[config.mk]
export PLATFORM = asap7
export DESIGN_NAME = sv_pulse_gen6
export DESIGN_NICKNAME = d
export VERILOG_FILES = /design/src/rtl/sv_pulse_gen6.sv
export SDC_FILE = /design/constraint.sdc
export NUM_CORES = 1
export LEC_CHECK = 0
export ABC_AREA = 1
export ABC_CLOCK_PERIOD_IN_PS = 1126
export CAP_MARGIN = 20
export CELL_PAD_IN_SITES_DETAIL_PLACEMENT = 1
export CELL_PAD_IN_SITES_GLOBAL_PLACEMENT = 1
export CORE_UTILIZATION = 40
export CORNER = WC
export CTS_BUF_LIST = BUFx4_ASAP7_75t_R BUFx8_ASAP7_75t_R
export DETAILED_ROUTE_END_ITERATION = 16
export DONT_BUFFER_PORTS = 1
export PLACE_DENSITY = 0.71
export SLEW_MARGIN = 40
export SYNTH_ARGS = -nofsm -noshare
export SYNTH_HDL_FRONTEND = slang
export SYNTH_SLANG_ARGS = --single-unit
[constraint.sdc]
# times in ps, capacitances in fF
create_clock -name clk -period 1126 [get_ports clk]
set_input_delay 0 -clock clk [delete_from_list [all_inputs] [get_ports clk]]
set_output_delay 0 -clock clk [all_outputs]
set_load 1 [all_outputs]
[src/rtl/sv_pulse_gen6.sv]
// Transmit side of the SV transition interface: one clean high pulse per command, then a forced low gap.
// Optional burst repeat is enabled by defining SVGEN_REPEAT_EN (adds cmd_repeat input).
module sv_pulse_gen6 #(
  parameter int WIDTH  = 6,
  parameter int HOLD_W = 8,
  parameter int GUARD  = 2
) (
  input  logic              clk,
  input  logic              rst,
  input  logic              cmd_valid,
  output logic              cmd_ready,
  input  logic [WIDTH-1:0]  cmd_mask,
  input  logic [HOLD_W-1:0] cmd_hold,
`ifdef SVGEN_REPEAT_EN
  input  logic [3:0]        cmd_repeat,
`endif
  output logic [WIDTH-1:0]  SV,
  output logic              busy,
  output logic              done
);

  typedef enum logic [1:0] {
    IDLE = 2'd0,
    HIGH = 2'd1,
    LOW  = 2'd2
  } state_e;

  localparam logic [HOLD_W-1:0] GUARD_M1 = HOLD_W'(GUARD - 1);

  state_e              state_q, state_d;
  logic [WIDTH-1:0]    sv_q, sv_d;
  logic [HOLD_W-1:0]   cnt_q, cnt_d;
  logic                done_q, done_d;
  logic                busy_q, busy_d;
  logic                accept_s;
  logic [HOLD_W-1:0]   hold_m1_s;
`ifdef SVGEN_REPEAT_EN
  logic [WIDTH-1:0]    mask_q, mask_d;
  logic [HOLD_W-1:0]   hold_m1_q, hold_m1_d;
  logic [3:0]          rep_q, rep_d;
`endif

  assign cmd_ready = (state_q == IDLE);
  assign accept_s  = cmd_valid & cmd_ready;
  // A hold of zero behaves like a hold of one.
  assign hold_m1_s = (cmd_hold == '0) ? '0 : (cmd_hold - HOLD_W'(1));

  assign SV   = sv_q;
  assign busy = busy_q;
  assign done = done_q;

  // Next-state and next-output decode for the pulse FSM.
  always_comb begin
    state_d = state_q;
    sv_d    = sv_q;
    cnt_d   = cnt_q;
    done_d  = 1'b0;
`ifdef SVGEN_REPEAT_EN
    mask_d    = mask_q;
    hold_m1_d = hold_m1_q;
    rep_d     = rep_q;
`endif
    case (state_q)
      IDLE: begin
        if (accept_s) begin
`ifdef SVGEN_REPEAT_EN
          mask_d    = cmd_mask;
          hold_m1_d = hold_m1_s;
          rep_d     = cmd_repeat;
`endif
          if (cmd_mask != '0) begin
            state_d = HIGH;
            sv_d    = cmd_mask;
            cnt_d   = hold_m1_s;
          end else begin
            done_d  = 1'b1;
          end
        end else begin
          state_d = IDLE;
        end
      end
      HIGH: begin
        if (cnt_q == '0) begin
          state_d = LOW;
          sv_d    = '0;
          cnt_d   = GUARD_M1;
        end else begin
          cnt_d   = cnt_q - HOLD_W'(1);
        end
      end
      LOW: begin
        if (cnt_q == '0) begin
`ifdef SVGEN_REPEAT_EN
          if (rep_q != 4'd0) begin
            state_d = HIGH;
            sv_d    = mask_q;
            cnt_d   = hold_m1_q;
            rep_d   = rep_q - 4'd1;
          end else begin
            state_d = IDLE;
            done_d  = 1'b1;
          end
`else
          state_d = IDLE;
          done_d  = 1'b1;
`endif
        end else begin
          cnt_d   = cnt_q - HOLD_W'(1);
        end
      end
      default: begin
        state_d = IDLE;
        sv_d    = '0;
        cnt_d   = '0;
      end
    endcase
    busy_d = (state_d != IDLE);
  end

  // State and output registers; reset clears SV without waiting for a clock edge.
  always_ff @(posedge clk or posedge rst) begin
    if (rst) begin
      state_q <= IDLE;
      sv_q    <= '0;
      cnt_q   <= '0;
      done_q  <= 1'b0;
      busy_q  <= 1'b0;
`ifdef SVGEN_REPEAT_EN
      mask_q    <= '0;
      hold_m1_q <= '0;
      rep_q     <= 4'd0;
`endif
    end else begin
      state_q <= state_d;
      sv_q    <= sv_d;
      cnt_q   <= cnt_d;
      done_q  <= done_d;
      busy_q  <= busy_d;
`ifdef SVGEN_REPEAT_EN
      mask_q    <= mask_d;
      hold_m1_q <= hold_m1_d;
      rep_q     <= rep_d;
`endif
    end
  end

endmodule

# ---- After elaboration in Yosys (flattened, before gate mapping)
# Index checks and enable logic that the tools add are counted.
dict set report totals {
  out_inout_bits 9
  input_bits 17
  reg_bits 18
  wordCells 41
}
dict set report op_classes {
  bitwise_logic 2
  n_eq_ne 6
  addsub 2
  mux 19
  reduce_logical 7
}
# operator count
set ops {}
lappend ops {{$mux 8} 5}
lappend ops {{$pmux 8 s3} 1}
lappend ops {{$mux 6} 3}
lappend ops {{$pmux 6 s3} 1}
lappend ops {{$logic_not 8->1} 2}
lappend ops {{$sub 8x1->8 const B} 2}
lappend ops {{$mux 2} 4}
lappend ops {{$pmux 2 s3} 1}
lappend ops {{$reduce_bool 6->1} 1}
lappend ops {{$ne 2x1->1 const B} 2}
lappend ops {{$ne 2x2->1 const B} 2}
lappend ops {{$reduce_and 4->1} 1}
lappend ops {{$mux 1} 3}
lappend ops {{$reduce_and 3->1} 1}
lappend ops {{$eq 2x1->1 const B} 1}
lappend ops {{$eq 2x2->1 const B} 1}
lappend ops {{$logic_not 2->1} 1}
lappend ops {{$pmux 1 s2} 1}
lappend ops {{$reduce_bool 2->1} 1}
lappend ops {{$and 1x1->1} 1}
lappend ops {{$not 1->1} 1}

# ---- Longest topological paths before layout
dict set report depth {
  depth_word 5
  ltp_mapped 8
}

# ---- Least setup slack after synthesis
# OpenSTA, ideal clock, no wires.
dict set report synth_timing {
  path_kind {register to register}
  startpoint {reg cnt_q[0]}
  endpoint {reg sv_q[0] (netlist: SV[0])}
  synth_period_minus_slack_ps 413.0
  path_slack_ps 713.0
  t_required_ps 1089.4
  arrival_ps 376.5
  n_path_buf 1
  path_stages_with_launch 9
  cell_sequence {DFFASRHQNx1 NAND2x2 NOR2x2 NAND2x2 AOI21x1 NAND2x2 BUFx12f NAND2x2 OAI21x1}
}
dict set report synth_via {
  elab_chain_cells 3
}
# item line
set synth_rtl {}
lappend synth_rtl {{from (decl)} 32} ;# logic [HOLD_W-1:0] cnt_q, cnt_d;
lappend synth_rtl {{from (signal assigned)} 136} ;# cnt_q <= cnt_d;
lappend synth_rtl {{$logic_not 8->1} 83} ;# if (cnt_q == '0) begin
lappend synth_rtl {{$ne 2x2->1 (no line)} --}
lappend synth_rtl {{$reduce_and 4->1 (no line)} --}
lappend synth_rtl {{to (signal assigned)} 135} ;# sv_q <= sv_d;
lappend synth_rtl {{to (decl)} 31} ;# logic [WIDTH-1:0] sv_q, sv_d;
# No other way between the ends.
# A chain may end at the register's enable or synchronous reset.

# ---- Worst setup path in the final report
dict set report layout_timing {
  startpoint {reg cnt_q[0]}
  endpoint {reg sv_q[3] (netlist: SV[3])}
}
# Same word-level chain as after synthesis.

==> impl_metrics.ini <==
[run_status]
status = finished with violations
violations = hold timing

[global_route]
grt-busiest-layer = M3
grt.total_usage_pct = 6.48
grt_pass1_wl_um = 719
grt_util_m4_pct = 1.27
grt_max_degree = 19
use_m3_pct = 13.5
grt_pass1_vias = 1643
m2_usage_pct = 13.4
globalRouteOverflowTotal = 0

[routing]
routed_wl_um = 423
drtIter0Drc = 22
drc_errors = 0
via_count = 1580
vias_per_cell = 5.54
routedWlPerCell_um = 1.48
firstDrtPassIters = 2
drtAntennaViolNets = 0

[worst_setup_path]
end_kind = flop
r2r_setup_slack_ps = 618
cp.required_ps = 1176
crit_path_end = SV[3]
crit_type = reg2reg
arrival_ps = 558
critical_path.startpoint = cnt_q[0]
rr_startpoint = cnt_q[0]
worst_r2r_endpoint = SV[3]
start_kind = flop
worst-path-max-fanout = 12
r2r_cells = 8

[sta]
setup_viol = 0
slew_viol_final = 0
max_slew_margin_pct = 56.3
hold_viol = 2
rsz0062_at_grt = false
whs_ps = -0.434
skew_ps = 3.59
fin_setup_tns_ps = 0
finalCritPeriodShare_pct = 45.1
min_period_ps = 508
worstMarginPinSlew_ps = 140
max_freq_mhz = 1970

[placed_design]
io_buffers = 0
dp_hpwl_um = 317
place.gp.congestion = 0.523

[clock_network]
clock_latency_ps = 74
clock-sinks = 18
cts_tree = built
path_clk_slew_ps = 33
cts_resized = 0
cts_setup_buffers = 0
cts-root-buf = BUFx4
cts_inserted_buffers = 3
postCtsHoldBufs = 48
h-tree-depth = 1
clock_path_buffers = 2

[power_and_ir_drop]
p_switching_uw = 6.93
p_leak_uw = 0.317
power.internal_uw = 17.6
swShare_pct = 27.9
ir_drop_mv = 0.482
pwr-share-clk_pct = 44.3
pwr-share-seq_pct = 39.6
combPwrFrac_pct = 16.1
p_per_area_nw_per_um2 = 921

[yosys]
netlist_area_um2 = 21.1
ys.flop_type = DFFASRHQNx1
ys_seq_elements = 18
yosys_warnings = 1
ys_top_cells_by_area = DFFASRHQNx1 32%, OAI21x1 12%, NAND2x1 11%, AOI21x1 6.6%, INVx1 6.0%
seq_area_frac_synth_pct = 32.3
synthDistinctLibCells = 24
syn_avg_cell_area_um2 = 0.127
synthArstFlopShare_pct = 100
synth_top_area_cell = DFFASRHQNx1
yosysTopAreaCellShare_pct = 32.3
synthCells = 166

[finish]
nets = 251
num_antenna_cells = 0
area_growth_pct = 27.9
drive_above_1_share_pct = 33.9
layout_common_cells = 48 x BUFx2, 28 x INVx1, 27 x NAND2x1, 22 x OAI21x1
mostFrequentLayoutCell = BUFx2

[floorplanning]
die-area_um2 = 85.8
core_area_um2 = 50.8
core.rowCount = 26
start_util_pct = 41.5
io_pins = 26
die_y_um = 9.26
die_w_um = 9.26

[hold_path]
hp-class = in2async

[run]
cap_violations = 0
-- registers in the layout (all words and copies together), names as in the netlist --
| name | cells |
|---|---|
| busy | 1 |
| state_q | 2 |
| cnt_q | 8 |
| SV | 6 |
| done | 1 |
-- power by group through the flow --
stage / Clock [µW] / Combinational [µW] / Sequential (µW)
final: 11.0 / 4.00 / 9.85
after global routing: 11.6 / 4.23 / 9.84
after CTS: 11.1 / 3.95 / 9.85
after detailed placement: 0 / 2.13 / 10.1
after global placement: 0 / 2.09 / 10.1
after floorplan: 0 / 1.95 / 10.1
-- cell usage after synthesis, drive strengths merged, types with 3 or more instances --
master     instances
NAND2             35
INV               29
OAI21             22
DFFASRHQN         18
NOR2              16
AOI21             12
AND2               9
BUF                4
AND3               3
AO21               3
AOI22              3
NAND3              3
XOR2               3
-- area by class of cell --
class	instances	area (µm²)
clock buffers	4	0.481
well taps	52	1.52
repair buffers	50	3.67
multi-input cells	114	12.4
flip-flops and latches	18	6.82
inverters	29	1.28
fillers	394	23.8
tie cells	18	0.787
-- logic make-up (layout without fill, tap and decap cells) --
family	after synthesis	after routing	share of synthesized area, %
flip-flops	18	18	32.3
AO/OA/AOI/OAI	42	42	23.5
XOR/XNOR	4	4	3.04
buffers and inverters	33	83	8.57
other	1	18	0.207
AND/OR/NAND/NOR	68	68	32.3
-- worst max-delay path: stages, from the launching register on --
cell         delay [ps]
DFFASRHQNx1         131
NAND2x2              47
NOR2x2               42
NAND2x2              37
AOI21x1              48
NAND2x2              90
NAND2x1              33
OAI21x1              17
BUFx2                35
-- per-stage QoR --
step / std cells / power (µW) / utilization, % / worst slack [ps] / cell area (µm²)
6_report: 285 / 24.8 / 53.1 / 618 / 27.0
5_1_grt: 285 / 25.7 / 53.1 / 600 / 27.0
4_1_cts: 285 / 24.9 / 53.1 / 616 / 27.0
3_5_place_dp: 233 / 12.3 / 45.3 / 642 / 23.0
3_3_place_gp: 231 / 12.2 / 44.9 / 649 / 22.8
2_1_floorplan: 183 / 12.1 / - / 713 / 21.8
-- layer usage --
layer | part of all wire, % | vias to the layer above | wire length (µm)
M6 | 0 | 0 | 0
M3 | 52 | 51 | 218
M1 | - | 634 | -
M4 | 3.5 | 26 | 15
M2 | 37 | 869 | 158
M7 | 0 | - | 0
M5 | 7.3 | 0 | 31
-- how the worst min path moves through the flow --
stage | startpoint | end | slack (ps) | cells after the start
global route | rst | cnt_q[1] | 3 | 4
detailed placement | rst | cnt_q[1] | 11 | 1
CTS | rst | cnt_q[1] | 0.2 | 4
finish | rst | cnt_q[1] | -0.4 | 4
global placement | cmd_mask[4] | SV[4] | 12 | 2
floorplan | cmd_mask[0] | SV[0] | 11 | 2
Power figures use the tool's default switching activity.
